`config.mk`:
```
export PLATFORM = asap7
export DESIGN_NAME = id_ex_pipe_reg
export DESIGN_NICKNAME = d
export VERILOG_FILES = /design/src/rtl/mips_pkg.sv /design/src/rtl/id_ex_ctrl_reg.sv /design/src/rtl/id_ex_pipe_reg.sv
export SDC_FILE = /design/constraint.sdc
export NUM_CORES = 1
export LEC_CHECK = 0
export BUFFER_PORTS_ARGS = -buffer_cell BUFx2_ASAP7_75t_R
export CAP_MARGIN = 20
export CORE_AREA = 0.5 0.5 16.5 16.7
export CORNER = TC
export CTS_BUF_LIST = BUFx16f_ASAP7_75t_R
export DETAILED_ROUTE_END_ITERATION = 7
export DIE_AREA = 0 0 17 17.2
export PLACE_DENSITY = 0.7
export SYNTH_ARGS = -nofsm -noshare
export SYNTH_HDL_FRONTEND = slang
export SYNTH_SLANG_ARGS = --single-unit
```
`constraint.sdc`:
```
# times in ps, capacitances in fF
create_clock -name clk -period 400 [get_ports clk]
set_input_delay 80 -clock clk [delete_from_list [all_inputs] [get_ports clk]]
set_output_delay 80 -clock clk [all_outputs]
set_load 2 [all_outputs]
```
`src/rtl/mips_pkg.sv`:
```
// Shared MIPS pipeline definitions: widths, ALU-op encodings, funct codes and
// the ID/EX control bundle layout.
package mips_pkg;

    localparam int unsigned DEF_DATA_W     = 32;
    localparam int unsigned DEF_REG_ADDR_W = 5;

    typedef enum logic [1:0] {
        ALU_OP_ADD   = 2'b00,
        ALU_OP_SUB   = 2'b01,
        ALU_OP_RTYPE = 2'b10
    } alu_op_e;

    localparam logic [5:0] FUNCT_ADD = 6'b100000;
    localparam logic [5:0] FUNCT_SUB = 6'b100010;
    localparam logic [5:0] FUNCT_AND = 6'b100100;
    localparam logic [5:0] FUNCT_OR  = 6'b100101;
    localparam logic [5:0] FUNCT_SLT = 6'b101010;

    // Field order, MSB first, is the on-wire order of the 9-bit ctrl bundle.
    typedef struct packed {
        logic       reg_write;
        logic       mem_to_reg;
        logic       mem_read;
        logic       mem_write;
        logic       branch;
        logic       alu_src;
        logic       reg_dst;
        logic [1:0] alu_op;
    } ctrl_t;

    localparam int unsigned CTRL_W = $bits(ctrl_t);

    // A bubble carries no side effects: no register write, no memory access,
    // no branch, and a plain add on the ALU.
    function automatic ctrl_t bubble_ctrl();
        ctrl_t c;
        c        = '0;
        c.alu_op = ALU_OP_ADD;
        return c;
    endfunction

endpackage

```
`src/rtl/id_ex_ctrl_reg.sv`:
```
// ID/EX control-bundle and valid register with reset > flush > stall > load
// priority; also reports whether a bubble is being loaded on this edge.
module id_ex_ctrl_reg
    import mips_pkg::*;
(
    input  logic  clk,
    input  logic  reset,
    input  logic  stall,
    input  logic  flush,
    input  logic  id_valid,
    input  ctrl_t id_ctrl,
    output ctrl_t ex_ctrl,
    output logic  ex_valid,
    output logic  load_bubble
);

    // An unstalled slot without a real instruction is treated exactly like a flush.
    always_comb begin
        load_bubble = flush | (~stall & ~id_valid);
    end

    always_ff @(posedge clk) begin
        if (reset) begin
            ex_ctrl  <= '0;
            ex_valid <= 1'b0;
        end else if (load_bubble) begin
            ex_ctrl  <= bubble_ctrl();
            ex_valid <= 1'b0;
        end else if (!stall) begin
            ex_ctrl  <= id_ctrl;
            ex_valid <= 1'b1;
        end
    end

endmodule

```
`src/rtl/id_ex_pipe_reg.sv`:
```
// ID/EX pipeline register: control bundle (sub-module), operands, immediate,
// PC+4 and register numbers. Optional bubble counter under IDEX_BUBBLE_CNT_EN.
module id_ex_pipe_reg
    import mips_pkg::*;
#(
    parameter int unsigned DATA_W     = DEF_DATA_W,
    parameter int unsigned REG_ADDR_W = DEF_REG_ADDR_W
) (
    input  logic                  clk,
    input  logic                  reset,
    input  logic                  stall,
    input  logic                  flush,
    input  logic                  id_valid,
    input  logic                  id_reg_write,
    input  logic                  id_mem_to_reg,
    input  logic                  id_mem_read,
    input  logic                  id_mem_write,
    input  logic                  id_branch,
    input  logic                  id_alu_src,
    input  logic                  id_reg_dst,
    input  logic [1:0]            id_alu_op,
    input  logic [DATA_W-1:0]     id_pc_plus4,
    input  logic [DATA_W-1:0]     id_rd_data1,
    input  logic [DATA_W-1:0]     id_rd_data2,
    input  logic [DATA_W-1:0]     id_imm_ext,
    input  logic [REG_ADDR_W-1:0] id_rs,
    input  logic [REG_ADDR_W-1:0] id_rt,
    input  logic [REG_ADDR_W-1:0] id_rd,
    output logic                  ex_valid,
    output logic                  ex_reg_write,
    output logic                  ex_mem_to_reg,
    output logic                  ex_mem_read,
    output logic                  ex_mem_write,
    output logic                  ex_branch,
    output logic                  ex_alu_src,
    output logic                  ex_reg_dst,
    output logic [1:0]            ex_alu_op,
    output logic [DATA_W-1:0]     ex_pc_plus4,
    output logic [DATA_W-1:0]     ex_rd_data1,
    output logic [DATA_W-1:0]     ex_rd_data2,
    output logic [DATA_W-1:0]     ex_imm_ext,
    output logic [REG_ADDR_W-1:0] ex_rs,
    output logic [REG_ADDR_W-1:0] ex_rt,
    output logic [REG_ADDR_W-1:0] ex_rd,
    output logic [5:0]            ex_funct,
    output logic [31:0]           bubble_cnt
);

    ctrl_t id_ctrl;
    ctrl_t ex_ctrl;
    logic  load_bubble;

    always_comb begin
        id_ctrl            = '0;
        id_ctrl.reg_write  = id_reg_write;
        id_ctrl.mem_to_reg = id_mem_to_reg;
        id_ctrl.mem_read   = id_mem_read;
        id_ctrl.mem_write  = id_mem_write;
        id_ctrl.branch     = id_branch;
        id_ctrl.alu_src    = id_alu_src;
        id_ctrl.reg_dst    = id_reg_dst;
        id_ctrl.alu_op     = id_alu_op;
    end

    id_ex_ctrl_reg u_ctrl_reg (
        .clk         (clk),
        .reset       (reset),
        .stall       (stall),
        .flush       (flush),
        .id_valid    (id_valid),
        .id_ctrl     (id_ctrl),
        .ex_ctrl     (ex_ctrl),
        .ex_valid    (ex_valid),
        .load_bubble (load_bubble)
    );

    always_comb begin
        ex_reg_write  = ex_ctrl.reg_write;
        ex_mem_to_reg = ex_ctrl.mem_to_reg;
        ex_mem_read   = ex_ctrl.mem_read;
        ex_mem_write  = ex_ctrl.mem_write;
        ex_branch     = ex_ctrl.branch;
        ex_alu_src    = ex_ctrl.alu_src;
        ex_reg_dst    = ex_ctrl.reg_dst;
        ex_alu_op     = ex_ctrl.alu_op;
    end

    // Datapath fields follow the same clear/enable decision as the ctrl bundle.
    always_ff @(posedge clk) begin
        if (reset || load_bubble) begin
            ex_pc_plus4 <= '0;
            ex_rd_data1 <= '0;
            ex_rd_data2 <= '0;
            ex_imm_ext  <= '0;
            ex_rs       <= '0;
            ex_rt       <= '0;
            ex_rd       <= '0;
        end else if (!stall) begin
            ex_pc_plus4 <= id_pc_plus4;
            ex_rd_data1 <= id_rd_data1;
            ex_rd_data2 <= id_rd_data2;
            ex_imm_ext  <= id_imm_ext;
            ex_rs       <= id_rs;
            ex_rt       <= id_rt;
            ex_rd       <= id_rd;
        end
    end

    // Funct is a view of the registered immediate, so it adds no latency.
    always_comb begin
        ex_funct = ex_imm_ext[5:0];
    end

`ifdef IDEX_BUBBLE_CNT_EN
    logic [31:0] bubble_cnt_q;

    always_ff @(posedge clk) begin
        if (reset) begin
            bubble_cnt_q <= '0;
        end else if (load_bubble) begin
            bubble_cnt_q <= bubble_cnt_q + 32'd1;
        end
    end

    always_comb begin
        bubble_cnt = bubble_cnt_q;
    end
`else
    always_comb begin
        bubble_cnt = '0;
    end
`endif

endmodule

```
; ---- After elaboration in Yosys (flattened, before gate mapping)
; Index checks and enable logic that the tools add are counted.
[classes]
addsub = 0
n_mul = 0
div_mod_pow = 0
magnitude_cmp = 0
eq_ne = 0
shifts = 0
muxes = 0
bitwise = 4
n_reduce_logical = 2
[ops]
columns = op, count
row1 = $not A1 Y1, 2
row2 = $reduce_or A2 Y1, 1
row3 = $and A1 B1 Y1, 1
row4 = $logic_or A1 B1 Y1, 1
row5 = $or A1 B1 Y1, 1
[totals]
ff_bits = 153
latchBits = 0
ram_bits = 0
rom_bits = 0
wordCells = 22
n_memories = 0

; ---- Depth between registers and ports, before layout
; Gate-level depths: netlist (run 1).
[logic_depth]
word_depth = 4
ltp_mapped = 6
mapped_depth_nobuf = 3

; ---- Hierarchy
; From an unflattened synthesis (run 1), not the netlist that was laid out.
[unflattened]
cells_unflattened = 717
hier_area_um2 = 91.081
[modules_own_cells]
columns = mod, n_inst, cells_each, area_each_um2, seq_area_each_um2
row1 = id_ex_pipe_reg, 1, 660, 84.360, 41.699
row2 = id_ex_ctrl_reg, 1, 57, 6.721, 2.916

; ---- Worst setup path after synthesis (run 1)
; Ideal clock, no wire load.
[synth_path]
path_type = input -> register
startpoint = input port stall
endpoint = register ex_pc_plus4[0]
setup_ps = 18.0
t_arrival_ps = 193.9
path_slack_ps = 188.2
stages = 6
path_cell_list = BUFx6f INVx5 BUFx12f BUFx6f AND3x1 OA21x2
[synth_via]
elab_chain_cells = 4
[synth_rtl]
columns = item, line_no
row1 = "start, declared", id_ex_pipe_reg.sv:11  ; input logic stall,
row2 = $not A1 Y1, id_ex_ctrl_reg.sv:19  ; load_bubble = flush | (~stall & ~id_valid);
row3 = $and A1 B1 Y1, id_ex_ctrl_reg.sv:19
row4 = $or A1 B1 Y1, id_ex_ctrl_reg.sv:19
row5 = $logic_or A1 B1 Y1, id_ex_pipe_reg.sv:90  ; if (reset || load_bubble) begin
row6 = "end signal, assigned", id_ex_pipe_reg.sv:99  ; ex_pc_plus4 <= id_pc_plus4;
row7 = "end, declared", id_ex_pipe_reg.sv:38  ; output logic [DATA_W-1:0] ex_pc_plus4,
; Several ways; a longest one is shown, not always the timed one.
; A chain may end at the register's enable or synchronous reset.

; ---- Final worst setup path (run 1)
[layout_path]
startpoint = input port stall
endpoint = register ex_imm_ext[20]
[layout_via]
elab_chain_cells = 4
[layout_rtl]
columns = item, line_no
row1 = $not A1 Y1, id_ex_ctrl_reg.sv:19
row2 = $and A1 B1 Y1, id_ex_ctrl_reg.sv:19
row3 = $or A1 B1 Y1, id_ex_ctrl_reg.sv:19
row4 = $logic_or A1 B1 Y1, id_ex_pipe_reg.sv:90
row5 = "end signal, assigned", id_ex_pipe_reg.sv:102  ; ex_imm_ext <= id_imm_ext;
row6 = "end, declared", id_ex_pipe_reg.sv:41  ; output logic [DATA_W-1:0] ex_imm_ext,
; Several ways; a longest one is shown, not always the timed one.

==> results of run 1 <==
[synthesized netlist by cell type]
| master | number | area (µm²) |
|---|---|---|
| BUFx4f | 1 | 0.117 |
| BUFx2 | 84 | 6.12 |
| INVx1 | 153 | 6.69 |
| NOR2x2 | 1 | 0.146 |
| TIELOx1 | 1 | 0.0437 |
| INVx5 | 1 | 0.102 |
| AND2x2 | 154 | 13.5 |
| BUFx3 | 9 | 0.787 |
| AND3x1 | 152 | 13.3 |
| OA21x2 | 153 | 15.6 |
| DFFHQNx1 | 153 | 44.6 |
| BUFx12f | 1 | 0.262 |
| BUFx6f | 9 | 1.31 |
[cells by family (layout without fill, tap and decap cells)]
kind of cell,count (synthesis),after routing,synth area share [%]
other,1,32,0.0426
AND/OR/NAND/NOR,307,307,26.2
buffers and inverters,258,516,15.0
flip-flops,153,153,43.5
AO/OA/AOI/OAI,153,153,15.2
[sequential cells by signal (all words and copies together) (netlist names)]
| register | flops |
|---|---|
| ex_pc_plus4 | 32 |
| ex_rs | 5 |
| ex_imm_ext | 32 |
| u_ctrl_reg.ex_ctrl | 9 |
| u_ctrl_reg.ex_valid | 1 |
| ex_rt | 5 |
| ex_rd | 5 |
| ex_rd_data2 | 32 |
| ex_rd_data1 | 32 |
[worst max-delay path, stage by stage]
cell    delay (ps)
BUFx3           19
BUFx6f          40
AND2x2          76
OA21x2          25
[layout make-up]
class                   instances  share of cell area, %
multi-input cells             460                   32.1
well taps                     118                   2.60
flip-flops and latches        153                   33.7
repair buffers                330                   18.8
clock buffers                  21                   5.08
inverters                     154                   5.12
clock inverters                11                   1.59
tie cells                      32                   1.06
[power groups by stage]
stage	clock, W	combinational (W)	sequential, W
floorplan	0	0.0000866	0.000483
global placement	0	0.000120	0.000483
detailed placement	0	0.000120	0.000483
CTS	0.000604	0.000120	0.000471
global route	0.000619	0.000125	0.000470
finish	0.000598	0.000119	0.000471
[routing by layer]
layer / vias up / share of wire, %
M7: - / 0
M3: 597 / 40
M5: 0 / 4.7
M1: 3193 / -
M2: 3912 / 41
M4: 178 / 14
M6: 0 / 0
[worst paths after layout]
check | start | end | depth (start not counted)
hold reg to reg | ex_pc_plus4[13] | ex_pc_plus4[13] | 3
setup / recovery | stall | ex_imm_ext[20] | 4
setup reg to reg | ex_imm_ext[5] | ex_imm_ext[5] | 3
hold / removal | id_pc_plus4[5] | ex_pc_plus4[5] | 3
[through the flow]
stage                     hold WS, ps  total power (W)
after floorplan                  92.4         0.000570
after global placement           84.1         0.000603
after detailed placement         83.8         0.000603
after CTS                        53.9          0.00120
after global routing             52.3          0.00121
final                            56.9          0.00119
==> impl_results.md, run 1 <==
- Status: finished, violations left
- Violated checks: max-slew violations
- Synthesized area per cell: 0.118 µm²
- M4 Resource Use GR: around 5.3%
- Slew @ Worst Pin: about 360 ps
- DRT Pass-1 Iters: 2
- Fmax: approximately 3400 MHz
- GR Util M2: 23.2%
- Sequential element share of the synthesized area: a little over two fifths
- Cell count after synthesis: approximately 870
- Slew Limit Fails: 51
- Unrepaired setup endpoints after global routing: no
- IO buf count: between 300 and 400
- Class of the worst hold path: in2reg
- DR iter-0 viols: roughly 160
- Cts repair resizes: 0
- Crit-path max FO: approximately 150
- Reg2reg setup slack: ~280 ps
- IO Pins: approximately 350
- Crit. End Element: register
- Most common cell after layout, fill and taps aside: BUFx2
- Most used routing layer: M2
- Max-slew headroom: -13.2%
- Final Wtd Congestion: 0.557
- Final net count: 1305
- Reg area: 44.6 µm²
- Clock power share: 50.3%
- FP Rows: around 60
- Clk sinks: around 150
- Crit start category: input port
- Critical Path RT: around 450 ps
- Combinational power share: between 10% and 20%
- Register clock-pin slew on the reported worst setup and hold paths: 14 ps
- Vias in the first global route: roughly 7500
- Commonest non-fill, non-tap cells in the layout: BUFx2, INVx1, AND2x2
- Final WL: between 2000 and 2500 µm
- Dpl ws: 121 ps
- Setup bufs post-CTS: 0
- Tot GR Track Use: under 10%
- Core area: ~250 µm²
- Leak Pwr: 140 nW
- Warnings from Yosys: 1
- Layout area overhead: 29.2%
- CTS tree: built
- Tcrit/Tclk final: approximately three quarters
- CTS buffer count: 17
- Final hold viol count: 0
- WL M3: about 950 µm
- Final setup fails: 0
- Final-layout fill cell count: between 1000 and 1500
- H-tree depth: 4
- Non-Filler Instances: approximately 1300
- Area of the multi-input gates: 42.5 µm²
- Routed len/inst: roughly 1.8 µm
- Die width: roughly 17 µm
- Placed inst area: 124 µm²
- Starting Density: about two fifths
- M3 usage: between 10% and 20%
- Seq pwr share: around two fifths
- Power per Cell Area: 8960 nW/µm²
- Die H: approximately 17 µm
- Via total after detailed routing: ~8000
- Int Power: around 0.00090 W
- Remaining antenna violation count after routing: 0
- Crit path DAT: about 350 ps
- Final Util: 52.2%
- Crit path kind: in2reg
- Setup WS post-layout: 103 ps
- Switch share: between 20 and 25%
- Clock Tree Buf Depth: 2
- Wire length on M4: around 330 µm
- FF+latch count, synth: 153
- VDD IR max: approximately 0.0044 V
- Clk_skew: 0 ps
- Largest net degree at the start of global routing: 154
- Post-DP HPWL: between 1500 and 2000 µm
- Clk Latency, worst-skew pair: 59 ps
- Crit path time final: 297 ps
- Root buf cell: BUFx16f
- Wire length on M2: a little under 1000 µm
- Placed insts: approximately 1200
- Detailed-route DRC error count: 0
- Grt total ovfl: 0
- Vias per cell: roughly 6.2
- Max-cap violations: 0
- Mapped cell area: 103 µm²
- Netlist cell types: 13
- Switching power: 0.000288 W
- DIE AREA: between 200 and 300 µm²
- Setup_tns: 0 ps
- Final Cell Area: roughly 130 µm²
- Diodes inserted: 0
- First-pass GRT wire length: approximately 3600 µm
- Hold bufs inserted after CTS: 0
- Share of cells above drive strength 1: 57.7%
(Power assumes the default switching activity.)
==> run 2: changes to the inputs <==
==> constraint.sdc (replaced) <==
# times in ps, capacitances in fF
create_clock -name clk -period 311 [get_ports clk]
set_input_delay 62.2 -clock clk [delete_from_list [all_inputs] [get_ports clk]]
set_output_delay 62.2 -clock clk [all_outputs]
set_load 2 [all_outputs]
==> impl_results.md, run 2 (synthesized netlist as in run 1, its figures left out) <==
- Tcrit/Tclk final: 94.0%
- Unrepaired setup endpoints after global routing: no (unchanged)
- CTS buffer count: 17 (unchanged)
- Clk_skew: 0 ps (unchanged)
- Vias per cell: 6.16 (about the same)
- Cts repair resizes: 0 (unchanged)
- Final WL: 2340 µm (was 2360 µm)
- DIE AREA: 292 µm² (unchanged)
- Core area: 254 µm² (unchanged)
- Critical Path RT: 361 ps (was 449 ps)
- IO buf count: 315 (unchanged)
- DR iter-0 viols: 171 (was 159)
- H-tree depth: 4 (unchanged)
- Routed len/inst: 1.83 µm (was 1.84 µm)
- Post-DP HPWL: 1650 µm (was 1640 µm)
- Final Cell Area: 132 µm² (was 133 µm²)
- Final Wtd Congestion: 0.564 (was 0.557)
- Final hold viol count: 0 (unchanged)
- Leak Pwr: 140 nW (about the same)
- Setup_tns: 0 ps (unchanged)
- Class of the worst hold path: in2reg (unchanged)
- Slowest Stage Delay on Critical Path: 81 ps (was 76 ps)
- Final net count: 1306 (was 1305)
- Crit path time final: 292 ps
- CTS tree: built (unchanged)
- Placed insts: 1248 (was 1247)
- Dpl ws: 70.3 ps (was 121 ps)
- Max-cap violations: 0 (unchanged)
- Slew Limit Fails: 68 (was 51)
- Tot GR Track Use: 9.55% (was 9.54%)
- Via total after detailed routing: 7891 (was 7880)
- Starting Density: 40.4% (unchanged)
- Final-layout fill cell count: 1302 (was 1312)
- Layout area overhead: 28.7% (was 29.2%)
- Root buf cell: BUFx16f (unchanged)
- Placed inst area: 124 µm² (about the same)
- IO Pins: 348 (unchanged)
- Violated checks: max-slew violations (unchanged)
- Reg2reg setup slack: 189 ps (was 279 ps)
- Commonest non-fill, non-tap cells in the layout: BUFx2, AND2x2, INVx1, OA21x2, DFFHQNx1 (was BUFx2, INVx1, AND2x2)
- Most common cell after layout, fill and taps aside: BUFx2 (unchanged)
- Largest net degree at the start of global routing: 154 (unchanged)
- DRT Pass-1 Iters: 4 (was 2)
- Setup bufs post-CTS: 0 (unchanged)
- Clk Latency, worst-skew pair: 59 ps (about the same)
- Detailed-route DRC error count: 0 (unchanged)
- Crit start category: input port (unchanged)
- Clk sinks: 153 (unchanged)
- Slew @ Worst Pin: 390 ps (was 362 ps)
- Final setup fails: 0 (unchanged)
- Diodes inserted: 0 (unchanged)
- Die H: 17.2 µm (unchanged)
- Setup WS post-layout: 18.8 ps (was 103 ps)
- Fmax: 3420 MHz
- Clock Tree Buf Depth: 2 (unchanged)
- Crit-path max FO: 153 (unchanged)
- Die width: 17 µm (unchanged)
- Remaining antenna violation count after routing: 0 (unchanged)
- Cell Chain, Critical Path: BUFx3 > BUFx24 > AND2x2 > OA21x2 (was BUFx3 > BUFx6f > AND2x2 > OA21x2)
- Max-slew headroom: -21.9% (was -13.2%)
- VDD IR max: 0.00557 V (was 0.00445 V)
- Crit path DAT: 342 ps (was 346 ps)
- Power per Cell Area: 11300 nW/µm² (was 8960 nW/µm²)
- Register clock-pin slew on the reported worst setup and hold paths: 15 ps (was 14 ps)
- Status: finished, violations left (unchanged)
- Share of cells above drive strength 1: 57.8% (was 57.7%)
- Crit path kind: in2reg (unchanged)
- Non-Filler Instances: 1280 (was 1279)
- Critical-path cell with the highest stage delay: AND2x2 (unchanged)
- Pwr Total: 0.00149 W (was 0.00119 W)
- Grt total ovfl: 0 (unchanged)
- First-pass GRT wire length: 3650 µm (was 3620 µm)
- FP Rows: 59 (unchanged)
- Crit. End Element: register (unchanged)
- Vias in the first global route: 7480 (was 7451)
- Hold bufs inserted after CTS: 0 (unchanged)
-- run 2: path summary, 6_finish.rpt --
check                 start               to  cells after the start
max                   stall  ex_rd_data1[11]                      4
min                id_rt[4]         ex_rt[4]                      3
max reg2reg   ex_imm_ext[2]    ex_imm_ext[2]                      3
min reg2reg  ex_imm_ext[30]   ex_imm_ext[30]                      3
-- run 2: metal layers --
metal | share of wire, % | global-route usage, % | routed length [µm]
M7 | 0 | 0 | 0
M6 | 0 | 0 | 0
M5 | 4.7 | 3.01 | 109
M4 | 15 | 6.01 | 355
M3 | 41 | 16.1 | 953
M2 | 39 | 22.6 | 924
-- run 2: through the flow --
step	hold WS (ps)	utilization [%]
after floorplan	85.0	-
after CTS	34.3	52.0
final	37.2	52.0
after detailed placement	83.8	48.9
after global routing	37.0	52.0
after global placement	84.1	48.9
-- run 2: final cells by class --
type,count,area [µm²],area share [%]
clock buffer,18,5.77,4.37
inverter,154,6.79,5.14
sequential,153,44.6,33.8
multi-input combinational,460,42.5,32.2
timing repair buffer,331,25.3,19.2
tie,32,1.40,1.06
clock inverter,14,2.19,1.66
tap,118,3.44,2.61
-- run 2: critical path, delay by kind of cell --
kind            cells  cell delay, ps
compound gates      1              26
buf+inv             2              53
simple gates        1              81
-- run 2: power breakdown --
| part | leakage, nW | switching (W) | internal, W | total (W) |
|---|---|---|---|---|
| Sequential | 33.7 | 0.00000317 | 0.000602 | 0.000605 |
| Clock | 11.2 | 0.000303 | 0.000426 | 0.000729 |
| Combinational | 95.1 | 0.0000783 | 0.0000757 | 0.000154 |
==> run 3: changes to the inputs <==
--- a/config.mk
+++ b/config.mk
@@ -10,9 +10,10 @@
 export CORE_AREA = 0.5 0.5 16.5 16.7
 export CORNER = TC
 export CTS_BUF_LIST = BUFx16f_ASAP7_75t_R
+export CTS_CLUSTER_DIAMETER = 30
 export DETAILED_ROUTE_END_ITERATION = 7
 export DIE_AREA = 0 0 17 17.2
-export PLACE_DENSITY = 0.7
+export PLACE_DENSITY = 0.66
 export SYNTH_ARGS = -nofsm -noshare
 export SYNTH_HDL_FRONTEND = slang
 export SYNTH_SLANG_ARGS = --single-unit
==> impl_results.md, run 3 (synthesized netlist as in run 1, its figures left out) <==
- Reg2reg path depth: 3 (unchanged)
- Remaining antenna violation count after routing: 0 (unchanged)
- Starting Density: 40.4% (unchanged)
- Detailed-route DRC error count: 0 (unchanged)
- Crit path kind: in2reg (unchanged)
- IO buf count: 315 (unchanged)
- Crit path to: u_ctrl_reg.ex_ctrl[4] (was ex_rd_data1[11])
- Die width: 17 µm (unchanged)
- Switching power: 0.000373 W (was 0.000385 W)
- Register clock-pin slew on the reported worst setup and hold paths: 14 ps (was 15 ps)
- Clk_skew: 0 ps (unchanged)
- Tcrit/Tclk final: 77.3% (was 94.0%)
- Most used routing layer: M2 (unchanged)
- DR iter-0 viols: 125 (was 171)
- Largest net degree at the start of global routing: 84 (was 154)
- Slew @ Worst Pin: 180 ps (was 390 ps)
- Final Wtd Congestion: 0.564 (about the same)
- M4 Resource Use GR: 5.86% (was 6.01%)
- Diodes inserted: 0 (unchanged)
- Cts repair resizes: 0 (unchanged)
- GR Util M2: 22.5% (was 22.6%)
- Final WL: 2360 µm (was 2340 µm)
- Clk sinks: 153 (unchanged)
- Fmax: 4160 MHz (was 3420 MHz)
- IO Pins: 348 (unchanged)
- Root buf cell: BUFx16f (unchanged)
- DIE AREA: 292 µm² (unchanged)
- Via total after detailed routing: 7838 (was 7891)
- Clk Latency, worst-skew pair: 73 ps (was 59 ps)
- DRT Pass-1 Iters: 4 (unchanged)
- Grt total ovfl: 0 (unchanged)
- VDD IR max: 0.00545 V (was 0.00557 V)
- Max-cap violations: 0 (unchanged)
- Crit path time final: 240 ps (was 292 ps)
- Class of the worst hold path: in2reg (unchanged)
- Wire length on M4: 353 µm (was 355 µm)
- Reg2reg setup slack: 189 ps (about the same)
- Post-DP HPWL: 1630 µm (was 1650 µm)
- Max-slew headroom: 43.8% (was -21.9%)
- WL M3: 969 µm (was 953 µm)
- Slowest Stage Delay on Critical Path: 48 ps (was 81 ps)
- Power per Cell Area: 11400 nW/µm² (was 11300 nW/µm²)
- Tot GR Track Use: 9.69% (was 9.55%)
- Hold_ws: 27.0 ps (was 37.2 ps)
- Setup_tns: 0 ps (unchanged)
- Final net count: 1301 (was 1306)
- Vias in the first global route: 7724 (was 7480)
- Clock Tree Buf Depth: 2 (unchanged)
- Leak Pwr: 139 nW (was 140 nW)
- FP Rows: 59 (unchanged)
- Core area: 254 µm² (unchanged)
- Routed len/inst: 1.85 µm (was 1.83 µm)
- Final setup fails: 0 (unchanged)
- Status: finished clean (was finished, violations left)
- Most common cell after layout, fill and taps aside: BUFx2 (unchanged)
- Clock power share: 49.9% (was 49.0%)
- Critical Path RT: 353 ps (was 361 ps)
- M3 usage: 16.7% (was 16.1%)
- Worst reg2reg endpoint: ex_imm_ext[4] (was ex_imm_ext[2])
- Seq pwr share: 40.1% (was 40.7%)
- Layout area overhead: 28.7% (about the same)
- Commonest non-fill, non-tap cells in the layout: BUFx2, INVx1, AND2x2 (was BUFx2, AND2x2, INVx1, OA21x2, DFFHQNx1)
- Switch share: 24.7% (was 25.8%)
- Crit. End Element: register (unchanged)
- Combinational power share: 10.1% (was 10.4%)
- Cell Chain, Critical Path: BUFx3 > INVx5 > BUFx10 > AND3x1 > OA21x2 (was BUFx3 > BUFx24 > AND2x2 > OA21x2)
- H-tree depth: 4 (unchanged)
- Unrepaired setup endpoints after global routing: no (unchanged)
- Share of cells above drive strength 1: 57.5% (was 57.8%)
- CTS tree: built (unchanged)
- Hold bufs inserted after CTS: 0 (unchanged)
- Vias per cell: 6.15 (was 6.16)
- Int Power: 0.00114 W (was 0.00110 W)
- Critical-path cell with the highest stage delay: AND3x1 (was AND2x2)
- Crit path DAT: 282 ps (was 342 ps)
- Setup bufs post-CTS: 0 (unchanged)
- First-pass GRT wire length: 3680 µm (was 3650 µm)
- Slew Limit Fails: 0 (was 68)
- Die H: 17.2 µm (unchanged)
- Setup crit start: stall (unchanged)
- CTS buffer count: 17 (unchanged)
- Crit start category: input port (unchanged)
- Final hold viol count: 0 (unchanged)
- Worst r2r src: ex_imm_ext[4] (was ex_imm_ext[2])
- Wire length on M2: 934 µm (was 924 µm)
- Crit-path max FO: 83 (was 153)
run 3: cell types whose count changed in the layout (fill, tap and decap cells not counted):
cell / before / now
BUFx10: 0 / 2
BUFx16f: 18 / 20
BUFx24: 1 / 0
BUFx3: 7 / 4
BUFx6f: 10 / 7
CKINVDCx5p33: 2 / 4
INVx1: 153 / 155
INVx2: 2 / 1
INVx6: 5 / 2
INVx8: 2 / 0
run 3: area by class of cell:
class	instances	area, µm²
tie cells	32	1.40
flip-flops and latches	153	44.6
clock buffers	20	6.42
clock inverters	12	2.22
repair buffers	326	24.6
fillers	1395	122
multi-input cells	460	42.5
well taps	118	3.44
inverters	154	6.79
run 3: stage by stage:
stage	worst slack, ps	power (W)	std cells	utilization (%)	area (µm²)
floorplan	117	0.000733	903	-	104
global placement	42.7	0.000774	1243	48.6	123
detailed placement	44.3	0.000774	1243	48.6	123
CTS	91.4	0.00152	1275	52.0	132
global route	75.5	0.00154	1275	52.0	132
finish	70.6	0.00151	1275	52.0	132
run 3: worst max-delay path: cells and delay by family:
| kind | cells | cell delay, ps |
|---|---|---|
| buffers and inverters | 3 | 94 |
| AND/OR/NAND/NOR | 1 | 48 |
| AO/OA/AOI/OAI | 1 | 22 |
run 3: per-layer routing:
| metal | part of all wire, % | up-vias |
|---|---|---|
| M5 | 4.4 | 2 |
| M7 | 0 | - |
| M3 | 41 | 579 |
| M1 | - | 3185 |
| M2 | 40 | 3907 |
| M4 | 15 | 165 |
| M6 | 0 | 0 |
run 3: worst min path at each step:
stage,startpoint,endpoint,cells past startpoint
finish,id_imm_ext[4],ex_imm_ext[4],3
global route,id_rs[2],ex_rs[2],3
CTS,id_imm_ext[22],ex_imm_ext[22],3
detailed placement,ex_rd_data1[20],ex_rd_data1[20],3
global placement,ex_rd_data1[8],ex_rd_data1[8],3
floorplan,id_pc_plus4[25],ex_pc_plus4[25],2
run 3: power groups by stage:
stage          Sequential [W]  Clock [W]  Combinational (W)
2_1_floorplan        0.000621          0           0.000111
3_3_place_gp         0.000622          0           0.000152
3_5_place_dp         0.000622          0           0.000152
4_1_cts              0.000606   0.000759           0.000152
5_1_grt              0.000605   0.000779           0.000160
6_report             0.000605   0.000753           0.000152
